### config.mk
export PLATFORM = asap7
export DESIGN_NAME = rr_arbiter4_flat
export DESIGN_NICKNAME = d
export VERILOG_FILES = /design/src/rtl/rr_arbiter4_if.sv /design/src/rtl/rr_arbiter4.sv /design/src/flat_wrapper.sv
export SDC_FILE = /design/constraint.sdc
export NUM_CORES = 1
export LEC_CHECK = 0
export BUFFER_PORTS_ARGS = -buffer_cell BUFx2_ASAP7_75t_R
export CORE_MARGIN = 0.75
export CORE_UTILIZATION = 45
export CORNER = WC
export CTS_BUF_LIST = BUFx8_ASAP7_75t_R BUFx16f_ASAP7_75t_R
export CTS_CLUSTER_SIZE = 12
export DETAILED_ROUTE_END_ITERATION = 10
export GPL_TIMING_DRIVEN = 0
export SETUP_SLACK_MARGIN = 2.0
export SLEW_MARGIN = 25
export SYNTH_ARGS = -nofsm -noshare
export SYNTH_HDL_FRONTEND = slang
export SYNTH_SLANG_ARGS = --single-unit
### constraint.sdc
# times in ps, capacitances in fF
create_clock -name clk -period 590 [get_ports clk]
set_input_delay 177 -clock clk [delete_from_list [all_inputs] [get_ports clk]]
set_output_delay 177 -clock clk [all_outputs]
set_load 0.5 [all_outputs]
### src/rtl/rr_arbiter4_if.sv
// rr_arbiter4_if: request/grant bundle between requesters (master) and the arbiter (slave)
//   req       4  request lines, req[i] asks for grant Di
//   D0..D3    1  registered one-hot grant
//   gnt_valid 1  high when any Di is high
//   lock      1  grant lock, only with RR_ARB_LOCK_EN
interface rr_arbiter4_if;
    logic [3:0] req;
    logic       D0, D1, D2, D3;
    logic       gnt_valid;
`ifdef RR_ARB_LOCK_EN
    logic       lock;
    modport master (output req, lock, input D0, D1, D2, D3, gnt_valid);
    modport slave  (input req, lock, output D0, D1, D2, D3, gnt_valid);
`else
    modport master (output req, input D0, D1, D2, D3, gnt_valid);
    modport slave  (input req, output D0, D1, D2, D3, gnt_valid);
`endif
endinterface

### src/rtl/rr_arbiter4.sv
// rr_arbiter4: 4-requester round-robin arbiter with bounded grant hold
//   clk    rising-edge clock
//   rst_n  asynchronous active-low reset
//   bus    rr_arbiter4_if.slave: req in, D0..D3 / gnt_valid out (lock in with RR_ARB_LOCK_EN)
//   HOLD_CYCLES  max cycles an owner keeps the grant under contention (1..255)
//   Macro RR_ARB_LOCK_EN adds the lock input that suppresses preemption.
module rr_arbiter4 #(
    parameter int HOLD_CYCLES = 4
) (
    input logic         clk,
    input logic         rst_n,
    rr_arbiter4_if.slave bus
);
    typedef enum logic {IDLE, GRANT} state_t;

    localparam logic [7:0] HMAX = 8'(HOLD_CYCLES - 1);

    state_t     state, state_n;
    logic [1:0] g, g_n, ptr, ptr_n;
    logic [7:0] hcnt, hcnt_n;
    logic [3:0] grant;
    logic       valid;
    logic       lk;
    logic [2:0] from_ptr, from_next;
    logic       others;

`ifdef RR_ARB_LOCK_EN
    assign lk = bus.lock;
`else
    assign lk = 1'b0;
`endif

    // {found, index} of the first requester at or after start, modulo 4
    function automatic logic [2:0] search(input logic [3:0] r, input logic [1:0] s);
        logic [2:0] res;
        logic [1:0] i;
        res = '0;
        for (int k = 3; k >= 0; k--) begin
            i = s + 2'(k);
            if (r[i]) res = {1'b1, i};
        end
        return res;
    endfunction

    assign from_ptr  = search(bus.req, ptr);
    assign from_next = search(bus.req, g + 2'd1);
    assign others    = |(bus.req & ~(4'b0001 << g));

    always_comb begin
        state_n = state;
        g_n     = g;
        ptr_n   = ptr;
        hcnt_n  = hcnt;
        if (state == IDLE) begin
            if (|bus.req) begin
                state_n = GRANT;
                g_n     = from_ptr[1:0];
                hcnt_n  = '0;
            end
        end else if (!bus.req[g]) begin
            // release: hand off in the same edge, or fall back to idle
            ptr_n   = g + 2'd1;
            hcnt_n  = '0;
            g_n     = from_next[1:0];
            state_n = from_next[2] ? GRANT : IDLE;
        end else if (hcnt == HMAX && others && !lk) begin
            // others exist so search from g+1 cannot land back on g
            g_n    = from_next[1:0];
            ptr_n  = g + 2'd1;
            hcnt_n = '0;
        end else begin
            hcnt_n = (hcnt == HMAX) ? hcnt : hcnt + 8'd1;
        end
    end

    always_ff @(posedge clk or negedge rst_n) begin
        if (!rst_n) begin
            state <= IDLE;
            g     <= '0;
            ptr   <= '0;
            hcnt  <= '0;
            grant <= '0;
            valid <= 1'b0;
        end else begin
            state <= state_n;
            g     <= g_n;
            ptr   <= ptr_n;
            hcnt  <= hcnt_n;
            grant <= (state_n == GRANT) ? 4'b0001 << g_n : 4'b0000;
            valid <= state_n == GRANT;
        end
    end

    assign bus.D0        = grant[0];
    assign bus.D1        = grant[1];
    assign bus.D2        = grant[2];
    assign bus.D3        = grant[3];
    assign bus.gnt_valid = valid;
endmodule

### src/flat_wrapper.sv
// flat-port wrapper written by rule: the top's interface ports become plain ports
module rr_arbiter4_flat 
#(
    parameter int HOLD_CYCLES = 4
)
  (clk, rst_n, bus_req, bus_D0, bus_D1, bus_D2, bus_D3, bus_gnt_valid);
  rr_arbiter4_if bus_i ();
  input logic clk;
  input logic rst_n;
  input wire logic [$bits(bus_i.req)-1:0] bus_req;
  output wire logic [$bits(bus_i.D0)-1:0] bus_D0;
  output wire logic [$bits(bus_i.D1)-1:0] bus_D1;
  output wire logic [$bits(bus_i.D2)-1:0] bus_D2;
  output wire logic [$bits(bus_i.D3)-1:0] bus_D3;
  output wire logic [$bits(bus_i.gnt_valid)-1:0] bus_gnt_valid;
  assign bus_i.req = bus_req;
  assign bus_D0 = bus_i.D0;
  assign bus_D1 = bus_i.D1;
  assign bus_D2 = bus_i.D2;
  assign bus_D3 = bus_i.D3;
  assign bus_gnt_valid = bus_i.gnt_valid;
  rr_arbiter4 #(.HOLD_CYCLES(HOLD_CYCLES)) u_core (.clk(clk), .rst_n(rst_n), .bus(bus_i));
endmodule
==> impl_metrics.json, run 1 <==
{
  "grt_max_degree": 18,
  "clk_latency_ps": 62,
  "min_from": "u_core.hcnt[7]",
  "crit_type": "in2reg",
  "cts_setup_buffers": 0,
  "drtIter0Drc": 16,
  "ys_types": 37,
  "die_y_um": 7.999,
  "first_pass_iters": 3,
  "dr_wl_m3_um": 156,
  "ir_drop_mv": 2.651,
  "num-fill-cells": 217,
  "area_delta_synth_final_pct": 16.80,
  "leakagePower_nw": 244.5,
  "r2r-start": "u_core.g[1]",
  "grt_first_pass_wirelength_um": 538,
  "status": "complete, no violations",
  "finalClockSkew_ps": 2.632,
  "hold_violations": 0,
  "port-buffer-count": 8,
  "m4_length_um": 19,
  "post-dp-hpwl_um": 254.7,
  "r2r_end": "u_core.hcnt[2]",
  "min_path_type": "reg2reg",
  "min_to": "u_core.hcnt[7]",
  "async_flop_share_pct": 100.0,
  "cp-startpoint": "bus_req[3]",
  "worstSetupStartpointType": "input pin",
  "slew_headroom_pct": 64.96,
  "critPathMaxFanout": 9,
  "die_area_sq_um": 63.98,
  "start_util_pct": 47.25,
  "worst_pin_slew_ps": 112.1,
  "multi_input_area_sq_um": 10.16,
  "reg2reg_slack_ps": 107,
  "powerDensity_nw_per_um2": 6606,
  "rsz0062_at_grt": "no",
  "cp-end-kind": "flop",
  "clk_pin_slew_ps": 21,
  "cts_resized": 0,
  "post-route-period-util_pct": 84.23,
  "ctsHoldBuffers": 0,
  "wirelength_um": 322,
  "r2r_cells": 8,
  "worstHoldPathCells": 1,
  "avgSynthCellArea_sq_um": 0.1348,
  "syn_inst": 141,
  "setup_viol": 0,
  "pre_cts_ws_ps": 28.82,
  "dr.max_layer_used": "M5",
  "vias": 1317,
  "synth_top_flop_cell": "DFFASRHQNx1",
  "cts_tree": "built",
  "pin_count": 11,
  "rows": 23,
  "grt_usage_pct": 6.391,
  "netlist_area_sq_um": 19.01,
  "routabilityCongestion": 0.5006,
  "register_area_sq_um": 6.444,
  "drv_slew": 0,
  "whs_ps": 96.39,
  "wire_per_inst_um": 1.498,
  "cts-root-buf": "BUFx8",
  "drt-vias-per-instance": 6.126,
  "cap_violations": 0,
  "drive_gt1_share_pct": 36.09,
  "crit_required_ps": 624,
  "core-area_sq_um": 40.24,
  "htreeDepth": 1,
  "nets": 176,
  "yosysWarningCount": 1,
  "ys_seq_area_share_pct": 33.90,
  "wl_m2_um": 140,
  "drc": 0,
  "clock_path_buffers": 2,
  "antenna_cells": 0,
  "period_needed_ps": 497.0,
  "ys_ff_latch": 17,
  "arrival_ps": 531,
  "grt_pass1_vias": 1266,
  "cts_made_buffers": 3,
  "setup_ws_ps": 93.03,
  "clkSinkCount": 17,
  "timing.fmax_mhz": 2012,
  "grt_overflow": 0,
  "finalSetupTns_ps": 0,
  "antenna_left": 0,
  "die_w_um": 7.999
}
==> final cells by class <==
| class | count | area share [%] |
|---|---|---|
| Sequential cell | 17 | 29.02 |
| Buffer | 12 | 6.894 |
| Multi-Input combinational cell | 94 | 45.77 |
| Clock buffer | 3 | 2.364 |
| Clock inverter | 1 | 0.1970 |
| Tap cell | 46 | 6.041 |
| Tie cell | 17 | 3.349 |
| Inverter | 17 | 3.743 |
| Timing Repair Buffer | 8 | 2.626 |
==> critical path: stages <==
cell and delay [ps]:
BUFx6f 25, OR2x2 39, OA211x2 63, AO21x2 52, AO32x1 52, BUFx6f 35, OAI21x1 17, OA211x2 44
BUFx6f 24
==> report_power, final <==
group	internal [W]	total, W	switching [W]
clock	0.0000138	0.0000224	0.00000864
combinational	0.0000429	0.0000846	0.0000415
sequential	0.0000335	0.0000397	0.00000614
total	0.0000901	0.000147	0.0000563
==> synthesized netlist by cell type, types with 2 or more instances <==
library cell	instances	area, sq um
AO31x2	2	0.4666
AND3x1	4	0.3499
OR3x1	9	0.7873
DFFASRHQNx1	17	6.444
AND4x1	4	0.4082
BUFx3	2	0.1750
AND2x2	7	0.6124
OAI22x1	2	0.2916
OR4x1	3	0.3062
BUFx6f	8	1.166
OA21x2	9	0.9185
OA211x2	7	0.8165
AOI21x1	4	0.4666
AO21x1	8	0.6998
NAND2x1	4	0.3499
XNOR2x2	2	0.3208
INVx1	14	0.6124
AO221x1	2	0.2916
AO32x1	3	0.3499
NOR2x1	8	0.6998
OAI21x1	5	0.5832
OR2x2	2	0.1750
==> sequential cells by signal, summed over array words and instances, names as in the netlist <==
register	count
u_core.ptr	2
u_core.grant	4
u_core.state	1
u_core.hcnt	8
u_core.g	2
==> layer usage <==
layer | vias to the layer above | GRT usage [%]
M1 | 536 | -
M2 | 728 | 14.45
M3 | 46 | 12.83
M4 | 7 | 1.700
M5 | 0 | 2.121
M6 | 0 | 0
M7 | - | 0
==> worst max-delay path by stage <==
stage,endpoint,depth (start not counted)
floorplan,u_core.hcnt[3],9
global placement,u_core.hcnt[2],9
detailed placement,u_core.hcnt[2],9
CTS,u_core.hcnt[2],9
global route,u_core.grant[3],8
finish,u_core.hcnt[2],9
==> cell usage in the layout (no fill, tap or decap), types with 7 or more instances in the layout <==
cell,synthesis,final
AND2x2,7,7
AO21x1,8,8
BUFx2,1,9
BUFx6f,8,8
DFFASRHQNx1,17,17
INVx1,14,15
NOR2x1,8,8
OA211x2,7,7
OA21x2,9,9
OR3x1,9,9
TIEHIx1,1,17
==> cell families after synthesis <==
| kind of cell | Yosys count | share of synthesized area (%) |
|---|---|---|
| compound gates | 46 | 29.14 |
| simple gates | 46 | 22.62 |
| flops | 17 | 33.90 |
| buf+inv | 29 | 12.42 |
| other cells | 1 | 0.2301 |
| xor+xnor | 2 | 1.687 |
==> metrics by stage <==
step,utilization (%),area (sq um),instances,total power [W]
detailed placement,53.77,21.64,211,0.0001249
global route,55.18,22.21,215,0.0001530
floorplan,-,19.71,157,0.0001136
global placement,53.77,21.64,211,0.0001235
finish,55.18,22.21,215,0.0001467
CTS,55.18,22.21,215,0.0001471
No activity file was read; power rests on OpenSTA's default activity.
==> run 2: changes to the inputs <==
--- a/config.mk
+++ b/config.mk
@@ -5,6 +5,7 @@
 export SDC_FILE = /design/constraint.sdc
 export NUM_CORES = 1
 export LEC_CHECK = 0
+export ABC_AREA = 1
 export BUFFER_PORTS_ARGS = -buffer_cell BUFx2_ASAP7_75t_R
 export CORE_MARGIN = 0.75
 export CORE_UTILIZATION = 45
@@ -13,6 +14,7 @@
 export CTS_CLUSTER_SIZE = 12
 export DETAILED_ROUTE_END_ITERATION = 10
 export GPL_TIMING_DRIVEN = 0
+export PLACE_DENSITY = 0.66
 export SETUP_SLACK_MARGIN = 2.0
 export SLEW_MARGIN = 25
 export SYNTH_ARGS = -nofsm -noshare
==> constraint.sdc (replaced) <==
# times in ps, capacitances in fF
create_clock -name clk -period 440 [get_ports clk]
set_input_delay 132 -clock clk [delete_from_list [all_inputs] [get_ports clk]]
set_output_delay 132 -clock clk [all_outputs]
set_load 0.5 [all_outputs]
==> impl_metrics.json, run 2 <==
{
  "crit_type": "reg2reg",
  "first_pass_iters": 3,
  "clkSinkCount": 17,
  "whs_ps": 82.04,
  "top_register": "u_core.hcnt",
  "yosysMostFrequentCell": "NAND2x1",
  "clk_latency_ps": 62,
  "antenna_left": 0,
  "die_w_um": 8.798,
  "violations": "setup timing",
  "ys_ff_latch": 17,
  "drt-vias-per-instance": 5.535,
  "synth_adder_area_share_pct": 0,
  "hold_violations": 0,
  "antenna_cells": 0,
  "drtIter0Drc": 7,
  "die_area_sq_um": 77.40,
  "ys_seq_area_share_pct": 26.89,
  "drive_gt1_share_pct": 37.88,
  "synth_commonest_cells": "NAND2x1, NOR2x1, INVx1, OAI21x1, DFFASRHQNx1",
  "ir_drop_mv": 2.697,
  "wire_per_inst_um": 1.272,
  "async_flop_share_pct": 100.0,
  "synth-simple-area-share_pct": 34.43,
  "synth_area_leaders": "DFFASRHQNx1, NAND2x1, NOR2x1",
  "synth_top_area_share_pct": 26.89,
  "cts_tree": "built",
  "leakagePower_nw": 310.2,
  "setup_ws_ps": -10.44,
  "grt_usage_pct": 6.952,
  "avgSynthCellArea_sq_um": 0.1211,
  "arrival_ps": 483,
  "drc": 0,
  "min_path_type": "in2async",
  "largest_register_ffs": 8,
  "start_util_pct": 46.84,
  "synth_compound_area_share_pct": 23.11,
  "nets": 271,
  "pin_count": 11,
  "cts-root-buf": "BUFx8",
  "timing.fmax_mhz": 2220,
  "htreeDepth": 1,
  "die_y_um": 8.798,
  "cap_violations": 0,
  "largestRegisters": "u_core.hcnt x8, u_core.grant x4",
  "reg2reg_slack_ps": -10,
  "drv_slew": 0,
  "pre_cts_ws_ps": -101.0,
  "critPathMaxFanout": 6,
  "yosysWarningCount": 1,
  "wirelength_um": 402,
  "post-route-period-util_pct": 102.4,
  "core-area_sq_um": 51.18,
  "yosysTopAreaCell": "DFFASRHQNx1",
  "ctsHoldBuffers": 0,
  "cp-end-kind": "flop",
  "grt_pass1_vias": 1608,
  "ys_types": 24,
  "powerDensity_nw_per_um2": 12980,
  "rsz0062_at_grt": "yes",
  "synth_comb_area_leader": "simple AND/OR/NAND/NOR gates",
  "rows": 26,
  "post-dp-hpwl_um": 311,
  "cts_made_buffers": 3,
  "period_needed_ps": 450.4,
  "netlist_area_sq_um": 23.97,
  "crit_required_ps": 472,
  "clk_pin_slew_ps": 21,
  "grt_max_degree": 18,
  "worst_pin_slew_ps": 114.0,
  "layout_common_cells": "BUFx2, NAND2x1, NOR2x1, INVx1, OAI21x1",
  "mostFrequentLayoutCell": "BUFx2",
  "grt_first_pass_wirelength_um": 694,
  "port-buffer-count": 9,
  "r2r_cells": 11,
  "worstSetupStartpointType": "flop",
  "routabilityCongestion": 0.5120,
  "area_delta_synth_final_pct": 29.68,
  "finalClockSkew_ps": 2.010,
  "syn_inst": 198,
  "synth_top_flop_cell": "DFFASRHQNx1",
  "status": "complete, but fails checks",
  "synth_xor_xnor_area_share_pct": 6.022,
  "clock_path_buffers": 2,
  "slew_headroom_pct": 64.36,
  "setup_viol": 5,
  "grt_overflow": 0,
  "num-fill-cells": 298,
  "vias": 1749
}
## run 2: cell types whose count changed in the layout (fill, tap and decap cells not counted), moves of 7 or more
cell,before,now
OA211x2,7,0
OA21x2,9,2
OR3x1,9,1
NOR2x2,0,8
AOI21x1,4,16
INVx2,1,13
NOR2x1,8,25
NAND2x1,4,34
BUFx2,9,41
OAI21x1,5,18
## run 2: layer usage
layer	share of wire (%)	wire length [um]	GRT usage, %
M7	0	0	0
M2	43	174	17.09
M4	6.0	24	0.8588
M6	0	0	0
M3	49	198	14.06
M5	1.2	5	1.466
## run 2: what timing repair did
action,4_1_cts,5_1_grt
gates resized for setup,12,3
setup buffers,31,6
endpoints found under the setup margin,16,15
pin swaps,19,10
## run 2: through the flow
stage / cell area, sq um / instances / util, % / TNS [ps] / total power, W
final: 31.08 / 316 / 60.74 / -35.90 / 0.0004034
after CTS: 30.55 / 310 / 59.69 / -14.43 / 0.0003961
after floorplan: 24.90 / 214 / - / -84.35 / 0.0002830
after detailed placement: 27.08 / 275 / 52.91 / -774.4 / 0.0003090
after global routing: 31.08 / 316 / 60.74 / -176.1 / 0.0004248
after global placement: 27.08 / 275 / 52.91 / -741.5 / 0.0003066
## run 2: kinds of logic after synthesis
family                 after synthesis
XOR/XNOR                             9
AND/OR/NAND/NOR                     85
other                                1
AO/OA/AOI/OAI                       48
buffers and inverters               38
flip-flops                          17
## run 2: path summary, 6_finish.rpt
| kind | from | to |
|---|---|---|
| hold / removal | rst_n | u_core.hcnt[5] |
| setup reg to reg | u_core.g[1] | u_core.grant[0] |
| min in group clk | u_core.hcnt[7] | u_core.hcnt[7] |
| max in group asynchronous | rst_n | u_core.ptr[0] |
| hold reg to reg | u_core.hcnt[7] | u_core.hcnt[7] |
| setup / recovery | u_core.g[1] | u_core.grant[0] |
## run 2: report_power, final
part / total [W] / internal (W) / leakage [nW] / switching, W
clock: 0.0000303 / 0.0000185 / 10.3 / 0.0000119
sequential: 0.0000499 / 0.0000443 / 36.2 / 0.00000547
combinational: 0.000323 / 0.000143 / 264 / 0.000180
## run 2: layout make-up
class | instances | area, sq um | share of cell area (%)
inverters | 32 | 1.662 | 5.347
clock buffers | 3 | 0.5249 | 1.689
tie cells | 17 | 0.7436 | 2.392
repair buffers | 46 | 3.616 | 11.63
clock inverters | 1 | 0.04374 | 0.1407
plain buffers | 6 | 0.8602 | 2.767
well taps | 52 | 1.516 | 4.878
flip-flops and latches | 17 | 6.444 | 20.73
multi-input cells | 142 | 15.67 | 50.42
## run 2: critical path, cell delays in order, from the launching register on
cell and delay (ps):
DFFASRHQNx1 92, BUFx6f 39, XOR2x2 59, INVx3 26
NOR2x2 22, NOR2x2 21, OAI21x1 20, NAND2x1 25
AND2x2 34, OAI21x1 22, BUFx3 38, NOR3x1 19
==> run 3: changes to the inputs <==
--- a/config.mk
+++ b/config.mk
@@ -15,7 +15,9 @@
 export DETAILED_ROUTE_END_ITERATION = 10
 export GPL_TIMING_DRIVEN = 0
 export PLACE_DENSITY = 0.66
+export RECOVER_POWER = 50
 export SETUP_SLACK_MARGIN = 2.0
+export SKIP_LAST_GASP = 1
 export SLEW_MARGIN = 25
 export SYNTH_ARGS = -nofsm -noshare
 export SYNTH_HDL_FRONTEND = slang
==> impl_metrics.json, run 3 (same netlist as run 2, synthesis figures left out) <==
{
  "nets": 271,
  "violations": "setup timing",
  "drtIter0Drc": 7,
  "clk_latency_ps": 62,
  "design_area_sq_um": 31.07,
  "drc": 0,
  "clkSinkCount": 17,
  "grt_pass1_vias": 1610,
  "hold_violations": 0,
  "largestRegisters": "u_core.hcnt x8, u_core.grant x4",
  "die_w_um": 8.798,
  "top_register": "u_core.hcnt",
  "power_w": 0.0004033,
  "setup_ws_ps": -10.44,
  "grt_max_degree": 18,
  "cap_violations": 0,
  "cts-root-buf": "BUFx8",
  "drv_slew": 0,
  "min_path_type": "in2async",
  "area_delta_synth_final_pct": 29.62,
  "drt-vias-per-instance": 5.535,
  "path_cells": "BUFx6f, XOR2x2, INVx3, NOR2x2, NOR2x2, OAI21x1, NAND2x1, AND2x2, OAI21x1, BUFx3, NOR3x1",
  "largest_register_ffs": 8,
  "first_pass_iters": 3,
  "wire_per_inst_um": 1.272,
  "cpPeakStageDelay_ps": 92,
  "worstSetupStartpointType": "flop",
  "antenna_left": 0,
  "die_area_sq_um": 77.40,
  "crit_family": "simple AND/OR/NAND/NOR gates",
  "cts_tree": "built",
  "arrival_ps": 483,
  "finalClockSkew_ps": 2.010,
  "clock_path_buffers": 2,
  "ir_drop_mv": 2.697,
  "layoutNonFillerInstCount": 316,
  "period_needed_ps": 450.4,
  "crit_required_ps": 472,
  "pin_count": 11,
  "layout_common_cells": "BUFx2, NAND2x1, NOR2x1, INVx1, OAI21x1",
  "pre_cts_ws_ps": -101.0,
  "grt_usage_pct": 6.952,
  "start_util_pct": 46.84,
  "grt_first_pass_wirelength_um": 694,
  "cts_made_buffers": 3,
  "place_area_sq_um": 27.08,
  "mostFrequentLayoutCell": "BUFx2",
  "setup_viol": 5,
  "die_y_um": 8.798,
  "num-fill-cells": 298,
  "core-area_sq_um": 51.18,
  "slew_headroom_pct": 64.36,
  "worst_pin_slew_ps": 114.0,
  "leakagePower_nw": 309.1,
  "post-route-period-util_pct": 102.4,
  "path_buf_inv": 3,
  "grt_overflow": 0,
  "wirelength_um": 402,
  "timing.fmax_mhz": 2220,
  "vias": 1749,
  "critPathMaxFanout": 6,
  "place_inst": 275,
  "antenna_cells": 0,
  "drive_gt1_share_pct": 37.50,
  "rsz0062_at_grt": "yes",
  "post-dp-hpwl_um": 311,
  "routabilityCongestion": 0.5120,
  "htreeDepth": 1,
  "status": "complete, but fails checks",
  "whs_ps": 82.04,
  "powerDensity_nw_per_um2": 12980,
  "cp-end-kind": "flop",
  "critPathSlowestCell": "DFFASRHQNx1",
  "port-buffer-count": 9,
  "clk_pin_slew_ps": 21,
  "crit_type": "reg2reg",
  "rows": 26
}
[run 3: report_power, final]
group	internal (W)	total [W]	switching, W
Clock	0.0000185	0.0000303	0.0000119
Sequential	0.0000443	0.0000499	0.00000547
Combinational	0.000143	0.000323	0.000180
Total	0.000206	0.000403	0.000197
[run 3: area by class of cell]
class                   instances  area (sq um)  area share (%)
multi-input cells             142         15.66           50.40
flip-flops and latches         17         6.444           20.74
repair buffers                 46         3.616           11.64
inverters                      32         1.662           5.350
well taps                      52         1.516           4.880
plain buffers                   6        0.8602           2.769
tie cells                      17        0.7436           2.393
clock buffers                   3        0.5249           1.689
clock inverters                 1       0.04374          0.1408
[run 3: final timing paths]
kind | slack, ps | startpoint | endpoint | cells after the start
worst max-delay path | -10 | u_core.g[1] | u_core.grant[0] | 11
worst max register to register | -10 | u_core.g[1] | u_core.grant[0] | 11
worst min-delay path | 82 | rst_n | u_core.hcnt[5] | 1
max in group asynchronous | 331 | rst_n | u_core.ptr[0] | 1
min in group clk | 95 | u_core.hcnt[7] | u_core.hcnt[7] | 1
worst min register to register | 95 | u_core.hcnt[7] | u_core.hcnt[7] | 1
[run 3: what timing repair did]
| action | in CTS | in global routing |
|---|---|---|
| pin swaps | 19 | 10 |
| hold buffers | 0 | 0 |
| setup endpoints to repair | 16 | 15 |
| gates resized for setup | 12 | 2 |
| setup buffers | 31 | 6 |
[run 3: metrics by stage]
step | utilization (%) | TNS (ps)
floorplan | - | -84.35
finish | 60.71 | -35.90
CTS | 59.69 | -14.43
detailed placement | 52.91 | -774.4
global route | 60.71 | -176.7
global placement | 52.91 | -741.5
[run 3: metal layers]
layer	part of all wire, %	wire (um)	GRT usage (%)
M2	43	174	17.09
M3	49	198	14.06
M4	6.0	24	0.8588
M5	1.2	5	1.466
M6	0	0	0
M7	0	0	0
